[src/rtl/rst_seq_ctrl.sv]
// Reset controller: POR synchroniser, maskable request stretching, ordered domain release, sticky cause.
// Optional RST_SEQ_CTRL_HOLD_EN adds HOLD_LAST to hold back release of the final domain.
module rst_seq_ctrl #(
    parameter int unsigned NUM_REQ        = 4,
    parameter int unsigned NUM_DOMAINS    = 3,
    parameter int unsigned SYNC_STAGES    = 3,
    parameter int unsigned STRETCH_CYCLES = 16,
    parameter int unsigned SEQ_GAP        = 4
) (
    input  logic                   CLKIN,
    input  logic                   nSRSTIN,
    input  logic [NUM_REQ-1:0]     RSTREQ,
    input  logic [NUM_REQ-1:0]     RSTREQ_MASK,
`ifdef RST_SEQ_CTRL_HOLD_EN
    input  logic                   HOLD_LAST,
`endif
    input  logic                   CAUSE_CLR,
    output logic                   PORESETn,
    output logic [NUM_DOMAINS-1:0] DOMAIN_RESETn,
    output logic [NUM_REQ:0]       RESET_CAUSE,
    output logic                   RST_BUSY
);

    localparam int unsigned MAX_CNT = (STRETCH_CYCLES > SEQ_GAP) ? STRETCH_CYCLES : SEQ_GAP;
    localparam int unsigned CW      = $clog2(MAX_CNT + 1);
    localparam logic [CW-1:0] STRETCH_LAST = CW'(STRETCH_CYCLES - 1);
    localparam logic [CW-1:0] GAP_LAST     = CW'(SEQ_GAP - 1);

    typedef enum logic [1:0] {
        ST_ASSERT,
        ST_RELEASE,
        ST_RUN
    } state_t;

    state_t                   state_q, state_d;
    logic [CW-1:0]            cnt_q, cnt_d;
    logic [NUM_DOMAINS-1:0]   dom_q, dom_d;
    logic                     busy_q, busy_d;
    logic [NUM_REQ:0]         cause_q, cause_d;
    logic [SYNC_STAGES-1:0]   sync_q, sync_d;
    logic                     por_q;
    logic [NUM_REQ-1:0]       req_eff;
    logic                     req_act;
    logic                     hold_last;
    logic [NUM_DOMAINS-1:0]   dom_next;

`ifdef RST_SEQ_CTRL_HOLD_EN
    assign hold_last = HOLD_LAST;
`else
    assign hold_last = 1'b0;
`endif

    assign por_q   = sync_q[SYNC_STAGES-1];
    assign req_eff = RSTREQ & ~RSTREQ_MASK;
    assign req_act = |req_eff;

    // Domains release as a thermometer code; all-ones after the shift means the last one is going.
    assign dom_next = (dom_q << 1) | NUM_DOMAINS'(1);

    always_comb begin
        sync_d  = {sync_q[SYNC_STAGES-2:0], 1'b1};
        cause_d = (CAUSE_CLR ? '0 : cause_q) | {1'b0, req_eff};
    end

    always_comb begin
        state_d = state_q;
        cnt_d   = cnt_q;
        dom_d   = dom_q;
        busy_d  = busy_q;
        case (state_q)
            ST_ASSERT: begin
                dom_d  = '0;
                busy_d = 1'b1;
                if (!por_q || req_act) begin
                    cnt_d = '0;
                end else if (cnt_q == STRETCH_LAST) begin
                    cnt_d = '0;
                    dom_d = NUM_DOMAINS'(1);
                    if (&dom_d) begin
                        state_d = ST_RUN;
                        busy_d  = 1'b0;
                    end else begin
                        state_d = ST_RELEASE;
                    end
                end else begin
                    cnt_d = cnt_q + CW'(1);
                end
            end
            ST_RELEASE: begin
                if (req_act) begin
                    state_d = ST_ASSERT;
                    cnt_d   = '0;
                    dom_d   = '0;
                    busy_d  = 1'b1;
                end else if (cnt_q == GAP_LAST) begin
                    // Holding saturates the counter so release follows HOLD_LAST falling directly.
                    if (!(&dom_next && hold_last)) begin
                        cnt_d = '0;
                        dom_d = dom_next;
                        if (&dom_next) begin
                            state_d = ST_RUN;
                            busy_d  = 1'b0;
                        end
                    end
                end else begin
                    cnt_d = cnt_q + CW'(1);
                end
            end
            ST_RUN: begin
                if (req_act) begin
                    state_d = ST_ASSERT;
                    cnt_d   = '0;
                    dom_d   = '0;
                    busy_d  = 1'b1;
                end
            end
            default: begin
                state_d = ST_ASSERT;
                cnt_d   = '0;
                dom_d   = '0;
                busy_d  = 1'b1;
            end
        endcase
    end

    always_ff @(posedge CLKIN or negedge nSRSTIN) begin
        if (!nSRSTIN) begin
            sync_q  <= '0;
            state_q <= ST_ASSERT;
            cnt_q   <= '0;
            dom_q   <= '0;
            busy_q  <= 1'b1;
            cause_q <= {1'b1, {NUM_REQ{1'b0}}};
        end else begin
            sync_q  <= sync_d;
            state_q <= state_d;
            cnt_q   <= cnt_d;
            dom_q   <= dom_d;
            busy_q  <= busy_d;
            cause_q <= cause_d;
        end
    end

    assign PORESETn      = por_q;
    assign DOMAIN_RESETn = dom_q;
    assign RESET_CAUSE   = cause_q;
    assign RST_BUSY      = busy_q;

endmodule

[config.mk]
export PLATFORM = ihp-sg13g2
export DESIGN_NAME = rst_seq_ctrl
export DESIGN_NICKNAME = d
export VERILOG_FILES = /design/src/rtl/rst_seq_ctrl.sv
export SDC_FILE = /design/constraint.sdc
export NUM_CORES = 1
export LEC_CHECK = 0
export BUFFER_PORTS_ARGS = -buffer_cell sg13g2_buf_2
export CAP_MARGIN = 20
export CELL_PAD_IN_SITES_DETAIL_PLACEMENT = 0
export CELL_PAD_IN_SITES_GLOBAL_PLACEMENT = 1
export CORE_MARGIN = 20
export CORE_UTILIZATION = 35
export DETAILED_ROUTE_END_ITERATION = 12
export HOLD_SLACK_MARGIN = 0.12
export PLACE_DENSITY = 0.7
export SLEW_MARGIN = 20
export SYNTH_ARGS = -nofsm -noshare
export SYNTH_HDL_FRONTEND = slang
export SYNTH_SLANG_ARGS = --single-unit
[constraint.sdc]
create_clock -name CLKIN -period 2.8 [get_ports CLKIN]
set_clock_uncertainty 0.1 [all_clocks]
set_input_delay 0.28 -clock CLKIN [delete_from_list [all_inputs] [get_ports CLKIN]]
set_output_delay 0.28 -clock CLKIN [all_outputs]
set_load 0.01 [all_outputs]
==> results of run 1 <==
state kept, by name, indices dropped and copies added, names as in the netlist:
register       cells
RST_BUSY           1
sync_q             3
DOMAIN_RESETn      3
state_q            2
RESET_CAUSE        5
cnt_q              5
synthesized netlist by cell type:
| master | number | area (um^2) |
|---|---|---|
| nor3_1 | 6 | 54.4 |
| mux2_1 | 2 | 36.3 |
| xor2_1 | 1 | 14.5 |
| dfrbpq_1 | 19 | 931 |
| buf_2 | 1 | 9.07 |
| or2_1 | 2 | 18.1 |
| and2_1 | 3 | 27.2 |
| nor4_1 | 2 | 21.8 |
| or4_1 | 1 | 14.5 |
| a21oi_1 | 11 | 99.8 |
| nand4_1 | 3 | 32.7 |
| xnor2_1 | 1 | 14.5 |
| nor2b_1 | 4 | 36.3 |
| buf_1 | 3 | 21.8 |
| nand2b_1 | 7 | 63.5 |
| nor2_1 | 5 | 36.3 |
| o21ai_1 | 6 | 54.4 |
| tiehi | 1 | 7.26 |
| a22oi_1 | 1 | 10.8 |
| nand3b_1 | 1 | 12.7 |
| nand2_1 | 6 | 43.5 |
| inv_1 | 10 | 54.4 |
| a221oi_1 | 1 | 14.5 |
worst min path at each step:
stage | end | slack [ps] | depth (start not counted)
finish | RESET_CAUSE[0]$_DFF_PN0_ | 160 | 2
detailed placement | sync_q[1]$_DFF_PN0_ | 90 | 0
global placement | sync_q[1]$_DFF_PN0_ | 80 | 0
global route | RESET_CAUSE[0]$_DFF_PN0_ | 140 | 2
floorplan | sync_q[1]$_DFF_PN0_ | 80 | 0
CTS | RESET_CAUSE[2]$_DFF_PN0_ | 150 | 3
stage by stage:
stage	worst slack, ps	instances	utilization	instance area, um^2
2_1_floorplan	1740	97	-	1630
3_3_place_gp	1490	118	0.418	1820
5_1_grt	1520	126	0.437	1900
3_5_place_dp	1460	118	0.418	1820
6_report	1630	126	0.437	1900
4_1_cts	1620	126	0.437	1900
power groups by stage:
| stage | Combinational, mW | Sequential, mW | Clock (mW) |
|---|---|---|---|
| 4_1_cts | 0.0281 | 0.372 | 0.101 |
| 3_3_place_gp | 0.0263 | 0.378 | 0 |
| 2_1_floorplan | 0.00983 | 0.379 | 0 |
| 5_1_grt | 0.0314 | 0.372 | 0.113 |
| 6_report | 0.0277 | 0.372 | 0.0954 |
| 3_5_place_dp | 0.0266 | 0.378 | 0 |
metal layers:
| layer | up-vias | global-route usage | share of wire |
|---|---|---|---|
| Metal5 | - | 0 | 0 |
| Metal4 | 0 | 0 | 0.024 |
| Metal3 | 17 | 0.0717 | 0.52 |
| Metal2 | 332 | 0.0854 | 0.46 |
| Metal1 | 396 | - | - |
layout make-up:
class / count / area share
tie cells: 1 / 0.00382
inverters: 10 / 0.0287
repair buffers: 27 / 0.132
flip-flops and latches: 19 / 0.490
multi-input cells: 63 / 0.319
clock buffers: 5 / 0.0239
clock inverters: 1 / 0.00287
cell families (layout without fill, tap and decap cells):
group / Yosys count / after routing
and+or+nand+nor: 40 / 40
muxes: 2 / 2
AOI/OAI and AO/OA: 19 / 19
other: 1 / 1
buffers and inverters: 14 / 43
DFF: 19 / 19
xor gates and xnor gates: 2 / 2
critical path: cells and delay by family (launching register included):
kind | cells | cell delay, ps
flip-flops | 1 | 230
AO/OA/AOI/OAI | 1 | 150
AND/OR/NAND/NOR | 3 | 580
==> impl_results.md, run 1 <==
* Run status: finished clean
* Max-Cap Viols at 0
* Inserted Diodes at 0
* Metal4 wire length at 71 um
* Post-Syn Area at 0.00163 mm^2
* Initial antenna violation count at 0
* Crit path cell chain: nand4_1 > or4_1 > a221oi_1 > and2_1
* Max-fanout violation count at 0
* Die height at 108 um
* Leading cell type in the layout, fill and taps excluded: buf_2
* Worst relative slew slack at 0.877
* Post-CTS setup buffers at 0
* Metal3 wire len at 1510 um
* N_taps at 0
* Reg-to-reg setup timing slack at 1630 ps
* Post-layout min period at 1170 ps
* Net Count, Synth at 108
* PortBufs at 20
* Worst r2r src: cnt_q[2]$_DFFE_PN0P_
* Period Utilization, post-route at 0.417
* P_sw at 0.0760 mW
* Register area share after synthesis at 0.571
* Hold Buf Count CTS at 2
* Mux cell area share after synthesis at 0.0223
* Seq. cell area at 931 um^2
* CP Max Fanout at 4
* Commonest non-fill, non-tap cells in the layout: 25 x buf_2, 19 x dfrbpq_1, 11 x inv_1, 11 x a21oi_1, 7 x nand2b_1
* GRT Total Usage at 0.0389
* Internal Power at 0.419 mW
* Num rows at 17
* Sink Count at 19
* Synth cell types at 23
* Critical path origin: cnt_q[2]$_DFFE_PN0P_
* Multi-input gate area at 606 um^2
* RSZ-0062 raised after global routing: no
* Wl on Metal2 at 1340 um
* Pin count of the biggest net entering global routing at 9
* Register share of total power at 0.751
* Avg WL per Cell at 23.2 um
* Via Count at 745
* CP peak stage delay at 240 ps
* CTS tree: done
* Total gr overflow at 0
* GPL Wtd Cong at 0.540
* Vias per cell at 5.91
* Clk Latency, worst-skew pair at 190 ps
* FF-to-FF End: DOMAIN_RESETn[0]$_DFFE_PN0P_
* Resize count post-CTS at 0
* Routed Antenna Nets at 0
* Yosys warnings at 1
* DR iter-0 viols at 64
* Avg Cell Area, Syn at 16.8 um^2
* Critical Path RT at 2780 ps
* Inserted Clock Buffers at 5
* Critical path's slowest cell: or4_1
* P_leak at 162 nW
* Fin Setup TNS at 0 ps
* Hold WC Path Type: input pin to flip-flop
* Clock power frac at 0.193
* Switching Fraction at 0.153
* Number of cells on the worst reg-to-reg path at 4
* Share of cells above drive strength 1 at 0.198
* Clock transition at path regs at 60 ps
* Cell Pwr Density at 261 mW/mm^2
* Fillers at 263
* Post-detail-place hpwl at 2140 um
* Vias in the first global route at 794
* Initial Utilization at 0.375
* Clock H-tree levels at 2
* DRC at 0
* Post-synthesis simple-gate area fraction at 0.222
* Clock root buffer: buf_2
* Design Power at 0.495 mW
* Setup crit start kind: flip-flop
* Fin nets at 138
* Worst Path Arrival at 1150 ps
* First-pass GRT wire length at 4870 um
* Pre-antenna DRT Iters at 4
* Mapped Cells at 97
* Drt total wl at 2930 um
* Max Transition Viols Final at 0
* Horiz. Die Dim at 108 um
* Comb power frac at 0.056
* Seq cells post-synth at 19
* Fin. Hold Viols at 0
* Largest family of logic cells by synthesized area: simple AND/OR/NAND/NOR gates
* Final setup fails at 0
* Least-Margin Pin Slew at 309 ps
* Kind of critical path: flip-flop to flip-flop
* XOR/XNOR share of the synthesized area at 0.0178
* Worst setup path endpoint: DOMAIN_RESETn[0]$_DFFE_PN0P_
* VDD IR max at 1360 uV
* Hold slack at 161 ps
* Post-synthesis compound-gate area fraction at 0.110
* Top Ports at 21
* Core box area at 0.00435 mm^2
* Clock Path Buffers at 2
* Die area at 0.0117 mm^2
* Synthesis-to-layout area growth at 16.6%
* Maximum clock rate at 857 MHz
* Hold Crit Start: CAUSE_CLR
* Crit. End Element: flip-flop
Power figures use the tool's default switching activity.
==> inputs of run 2 (changes only) <==
==> constraint.sdc (replaced) <==
create_clock -name CLKIN -period 1.1 [get_ports CLKIN]
set_clock_uncertainty 0.1 [all_clocks]
set_input_delay 0.11 -clock CLKIN [delete_from_list [all_inputs] [get_ports CLKIN]]
set_output_delay 0.11 -clock CLKIN [all_outputs]
set_load 0.01 [all_outputs]
==> run 2 against run 1 <==
Critical path depth is 1 higher. Total power grew to 2.6 times the previous value. Clock-buffer cell count is the same. Via count up 0.94%. Sequential share of layout area down 3.9 points. Non-clock buffer count is 14 higher. Wire length increased by 5.5%. Sequential power increased to 2.6 times the previous value. Critical path type is now input pin to flip-flop. Design area increased by 8.9%. Core utilization grew 3.9 points. Highest routed layer unchanged. Register-to-register slack worse by 1600 ps.
==> impl_results.md, run 2 (synthesized netlist as in run 1, its figures left out) <==
* CTS tree: done
* Worst setup path endpoint: RESET_CAUSE[2]$_DFF_PN0_
* P_leak at 149 nW (-7.7%)
* Metal3 wire len at 1440 um (-4.4%)
* Period Utilization, post-route at 0.975
* Fin. Hold Viols at 0 (unchanged)
* CP Max Fanout at 2 (-2)
* Worst relative slew slack at 0.932 (+0.0549)
* Top Ports at 21 (unchanged)
* Commonest non-fill, non-tap cells in the layout: 26 x buf_2, 18 x dfrbpq_1, 11 x inv_1, 11 x a21oi_1, 11 x buf_1
* Hold WC Path Type: flip-flop to flip-flop
* Initial antenna violation count at 0 (unchanged)
* Critical path's slowest cell: dlygate4sd3_1
* GPL Wtd Cong at 0.536 (-0.89%)
* Pre-antenna DRT Iters at 4 (unchanged)
* RSZ-0062 raised after global routing: no
* DRC at 0 (unchanged)
* Synthesis-to-layout area growth at 26.9%
* Total gr overflow at 0 (unchanged)
* Die area at 0.0117 mm^2 (unchanged)
* Leading cell type in the layout, fill and taps excluded: buf_2
* Drt total wl at 3090 um (+5.5%)
* CP peak stage delay at 380 ps (+140 ps)
* Kind of critical path: input pin to flip-flop
* Metal4 wire length at 87 um (+23%)
* Design Power at 1.28 mW (+160%)
* Vias per cell at 5.37 (-9.2%)
* Final core area utilization at 0.476 (+0.0388)
* Post-layout min period at 1070 ps
* Post-CTS setup buffers at 0 (unchanged)
* Max-Cap Viols at 0 (unchanged)
* Top Layer Used: Metal4
* Die height at 108 um (unchanged)
* Core box area at 0.00435 mm^2 (unchanged)
* VDD IR max at 3910 uV (+190%)
* FF-to-FF End: DOMAIN_RESETn[0]$_DFFE_PN0P_
* Routed Antenna Nets at 0 (unchanged)
* Sink Count at 19 (unchanged)
* Vias in the first global route at 762 (-4.0%)
* Fin nets at 152 (+10%)
* Num rows at 17 (unchanged)
* Setup crit start kind: input pin
* PortBufs at 20 (unchanged)
* Run status: finished clean
* Crit. End Element: flip-flop
* Share of cells above drive strength 1 at 0.193 (-0.00556)
* Post-detail-place hpwl at 2350 um (+9.7%)
* Worst Path Arrival at 1050 ps (-100 ps)
* Least-Margin Pin Slew at 172 ps (-138 ps)
* Max-fanout violation count at 0 (unchanged)
* Crit path cell chain: buf_2 > nand2b_1 > dlygate4sd3_1 > o21ai_1 > dlygate4sd3_1
* Clock transition at path regs at 60 ps (about the same)
* Hold slack at 197 ps (+36.3 ps)
* Number of cells on the worst reg-to-reg path at 4 (unchanged)
* GRT Total Usage at 0.0380 (-0.000952)
* Horiz. Die Dim at 108 um (unchanged)
* Clock H-tree levels at 2 (unchanged)
* Maximum clock rate at 933 MHz
* Critical path origin: RSTREQ_MASK[2]
* N_taps at 0 (unchanged)
* Clock root buffer: buf_2
* Via Count at 752 (+0.94%)
* Inserted Diodes at 0 (unchanged)
* Fin Setup TNS at 0 ps (unchanged)
* Final setup fails at 0 (unchanged)
* DR iter-0 viols at 44 (-31%)
* Pin count of the biggest net entering global routing at 9 (unchanged)
* Reg-to-reg setup timing slack at 40 ps (-1590 ps)
* Cell Pwr Density at 620 mW/mm^2 (+140%)
* First-pass GRT wire length at 4790 um (-1.8%)
* Avg WL per Cell at 22.1 um (-5.0%)
* Fin cells at 140 (+11%)
* Clock Path Buffers at 2 (unchanged)
* Placed instance count at 125 (+5.9%)
* Inserted Clock Buffers at 5 (unchanged)
* Critical Path RT at 1080 ps (-1700 ps)
* Worst r2r src: cnt_q[1]$_DFFE_PN0P_
* Max Transition Viols Final at 0 (unchanged)
* Most frequent CP cell: dlygate4sd3_1
* Wl on Metal2 at 1560 um (+16%)
* Initial Utilization at 0.375 (unchanged)
* Clk Latency, worst-skew pair at 190 ps (about the same)
==> run 2: changes by cell type in the layout (fill, tap and decap cells not counted), sizes merged <==
cell and change:
buf +7, dlygate4sd3 +7
==> run 2: how the worst min path moves through the flow <==
stage	start	to	slack [ps]	depth (start not counted)
after floorplan	sync_q[0]$_DFF_PN0_	sync_q[1]$_DFF_PN0_	80	0
after global placement	sync_q[0]$_DFF_PN0_	sync_q[1]$_DFF_PN0_	90	0
after detailed placement	sync_q[0]$_DFF_PN0_	sync_q[1]$_DFF_PN0_	90	0
after CTS	RSTREQ[2]	cnt_q[2]$_DFFE_PN0P_	200	5
after global routing	RESET_CAUSE[3]$_DFF_PN0_	RESET_CAUSE[3]$_DFF_PN0_	230	2
final	RESET_CAUSE[3]$_DFF_PN0_	RESET_CAUSE[3]$_DFF_PN0_	200	2
==> run 2: layer usage <==
metal   vias to the layer above  GRT usage
Metal1                      426          -
Metal2                      312     0.0963
Metal3                       14     0.0591
Metal4                        0    0.00162
Metal5                        -          0
==> run 2: critical path: cells and delay by family <==
family          cells  cell delay, ps
compound gates      1              40
simple gates        1              80
buf+inv             3             810
==> run 2: cell type report <==
type	instances	area, um^2
tie cells	1	7.26
clock inverters	1	5.44
multi-input cells	63	606
clock buffers	5	45.4
repair buffers	41	417
flip-flops and latches	19	933
inverters	10	54.4
fillers	280	2280
==> run 2: metrics by stage <==
stage	worst slack, ps	instance area (um^2)
floorplan	49.2	1630
global placement	78.6	1870
detailed placement	50.9	1870
CTS	26.4	2070
global route	0.998	2070
finish	28.0	2070
==> run 2: timing repair <==
action	4_1_cts	5_1_grt
resized for setup	0	1
hold endpoints to repair	12	0
endpoints found under the setup margin	0	1
hold buffers	9	0
==> run 2: power breakdown <==
part	total, mW	switching, mW	internal [mW]
clock network	0.242	0.149	0.0931
logic	0.0910	0.0394	0.0516
registers	0.949	0.00768	0.941
total	1.28	0.196	1.09
==> inputs of run 3 (changes only) <==
==> constraint.sdc (replaced) <==
create_clock -name CLKIN -period 1.3 [get_ports CLKIN]
set_clock_uncertainty 0.1 [all_clocks]
set_input_delay 0.13 -clock CLKIN [delete_from_list [all_inputs] [get_ports CLKIN]]
set_output_delay 0.13 -clock CLKIN [all_outputs]
set_load 0.01 [all_outputs]
==> run 3 against run 2 <==
Total power down 15%. Critical endpoint is now cnt_q[3]$_DFFE_PN0P_. Hold slack worse by 3.3 ps. Global-route usage rose by 0.052 points. Die area unchanged. Cell count down 1.4%. Clock-buffer cell count unchanged. Critical path type unchanged. Register-to-register slack improved by 170 ps. Critical path depth rose by 2. Sequential power fell by 15%. Largest power group unchanged. First-iteration DRC count rose by 45%. Design area grew 0.35%.
==> impl_results.md, run 3 (synthesized netlist as in run 1, its figures left out) <==
* Max-Cap Viols at 0 (unchanged)
* Pre-antenna DRT Iters at 4 (unchanged)
* Kind of critical path: input pin to flip-flop
* Final setup fails at 0 (unchanged)
* Hold Path Stages at 5 (+3)
* Inserted Diodes at 0 (unchanged)
* Multi-input gate area at 606 um^2 (unchanged)
* N_taps at 0 (unchanged)
* Top Ports at 21 (unchanged)
* P_leak at 153 nW (+2.4%)
* DRC at 0 (unchanged)
* Fin Setup TNS at 0 ps (unchanged)
* Die area at 0.0117 mm^2 (unchanged)
* Max-fanout violation count at 0 (unchanged)
* Synthesis-to-layout area growth at 27.4%
* Resize count post-CTS at 0 (unchanged)
* Fillers at 261 (-6.8%)
* Clk Latency, worst-skew pair at 190 ps (about the same)
* FF-to-FF End: DOMAIN_RESETn[2]$_DFFE_PN0P_
* Sink of the worst hold path: cnt_q[2]$_DFFE_PN0P_
* Total gr overflow at 0 (unchanged)
* Hold WC Path Type: input pin to flip-flop
* Clock transition at path regs at 60 ps (about the same)
* Worst relative slew slack at 0.892 (-0.0395)
* Initial Utilization at 0.375 (unchanged)
* Core box area at 0.00435 mm^2 (unchanged)
* Vias in the first global route at 816 (+7.1%)
* Post-layout min period at 1130 ps
* Routed Antenna Nets at 0 (unchanged)
* Num rows at 17 (unchanged)
* CTS tree: done
* Internal Power at 0.921 mW (-15%)
* Run status: finished clean
* Seq. cell area at 931 um^2 (-0.19%)
* Worst Path Arrival at 1100 ps (+50 ps)
* RSZ-0062 raised after global routing: no
* DR iter-0 viols at 64 (+45%)
* Vias per cell at 5.72 (+6.4%)
* Design Power at 1.09 mW (-15%)
* Fin. Hold Viols at 0 (unchanged)
* Commonest non-fill, non-tap cells in the layout: 25 x buf_2, 19 x dfrbpq_1, 11 x inv_1, 11 x a21oi_1, 11 x dlygate4sd3_1
* Leading cell type in the layout, fill and taps excluded: buf_2
* VDD IR max at 6660 uV (+70%)
* Cell Pwr Density at 524 mW/mm^2 (-15%)
* Hold Crit Start: RSTREQ[1]
* DP Area at 0.00183 mm^2 (-2.0%)
* CP peak stage delay at 370 ps (about the same)
* Max Transition Viols Final at 0 (unchanged)
* Pin count of the biggest net entering global routing at 9 (unchanged)
* Number of cells on the worst reg-to-reg path at 4 (unchanged)
* Hold slack at 194 ps (-3.32 ps)
* First-pass GRT wire length at 4980 um (+3.9%)
* Maximum clock rate at 887 MHz
* PortBufs at 20 (unchanged)
* Drt total wl at 3000 um (-2.7%)
* Comb power frac at 0.074 (+0.003)
* Die height at 108 um (unchanged)
* Critical path origin: RSTREQ[2]
* CP Max Fanout at 7 (+5)
* Setup crit start kind: input pin
* Critical path's slowest cell: dlygate4sd3_1
* Switching Fraction at 0.154 (+0.000516)
* Reg-to-reg setup timing slack at 210 ps (+170 ps)
* Clock Path Buffers at 2 (unchanged)
* Sink Count at 19 (unchanged)
* Fin nets at 150 (-1.3%)
* Register share of total power at 0.736 (-0.004)
* Cell area after layout at 0.00208 mm^2 (+0.35%)
* Post-detail-place hpwl at 2200 um (-6.4%)
* Crit path cell chain: dlygate4sd3_1 > buf_2 > nand2b_1 > nand4_1 > buf_4 > buf_1 > nor3_1
* Critical Path RT at 1270 ps (+190 ps)
* P_sw at 0.167 mW (-15%)
* Avg WL per Cell at 21.8 um (-1.3%)
* Clock H-tree levels at 2 (unchanged)
* GPL Wtd Cong at 0.534 (-0.22%)
* Clock root buffer: buf_2
* Crit. End Element: flip-flop
* GRT Total Usage at 0.0385 (+0.000519)
* Initial antenna violation count at 0 (unchanged)
* Clock power frac at 0.190 (about the same)
* Worst r2r src: cnt_q[2]$_DFFE_PN0P_
* Horiz. Die Dim at 108 um (unchanged)
* Period Utilization, post-route at 0.867
* Share of cells above drive strength 1 at 0.188 (-0.00445)
* Via Count at 789 (+4.9%)
* Final core area utilization at 0.477 (+0.00167)
* Inserted Clock Buffers at 5 (unchanged)
* Least-Margin Pin Slew at 271 ps (+99.0 ps)
==> run 3: cell types whose count changed in the layout (fill, tap and decap cells not counted), sizes merged <==
cell	previous run	this run
dlygate4sd3	9	11
buf	37	33
==> run 3: worst max path at each step <==
| stage | cells past startpoint | slack, ps | end |
|---|---|---|---|
| after CTS | 6 | 30 | cnt_q[3]$_DFFE_PN0P_ |
| final | 7 | 170 | cnt_q[3]$_DFFE_PN0P_ |
| after floorplan | 4 | 250 | DOMAIN_RESETn[0]$_DFFE_PN0P_ |
| after detailed placement | 5 | 150 | cnt_q[3]$_DFFE_PN0P_ |
| after global placement | 5 | 160 | cnt_q[3]$_DFFE_PN0P_ |
| after global routing | 4 | 100 | RST_BUSY$_DFFE_PN1P_ |
==> run 3: critical path: cells and delay by family <==
family,cells,cell delay (ps)
buf+inv,4,690
simple gates,3,290
==> run 3: layout make-up <==
cell class,instances,area share
clock buffers,5,0.0219
tie cells,1,0.00350
multi-input cells,63,0.292
clock inverters,1,0.00262
inverters,10,0.0262
repair buffers,39,0.205
flip-flops and latches,19,0.448
==> run 3: repair_timing <==
action / in CTS / in global routing
hold endpoints to repair: 12 / 0
setup buffers: 0 / 1
setup endpoints to repair: 0 / 5
hold buffers: 11 / 0
==> run 3: metal layers <==
metal | up-vias | track usage | routed length, um
Metal5 | - | 0 | 0
Metal4 | 0 | 0 | 106
Metal3 | 17 | 0.0627 | 1400
Metal2 | 352 | 0.0955 | 1500
Metal1 | 420 | - | -
==> run 3: power by group through the flow <==
stage / registers [mW] / clock network (mW) / logic, mW
3_5_place_dp: 0.814 / 0 / 0.0581
3_3_place_gp: 0.814 / 0 / 0.0569
5_1_grt: 0.801 / 0.243 / 0.0886
6_report: 0.802 / 0.207 / 0.0801
2_1_floorplan: 0.816 / 0 / 0.0212
4_1_cts: 0.801 / 0.213 / 0.0783
==> run 3: through the flow <==
step,setup slack (ps),instances
finish,172,138
global route,104,138
CTS,30.3,137
detailed placement,154,120
global placement,164,120
floorplan,249,97
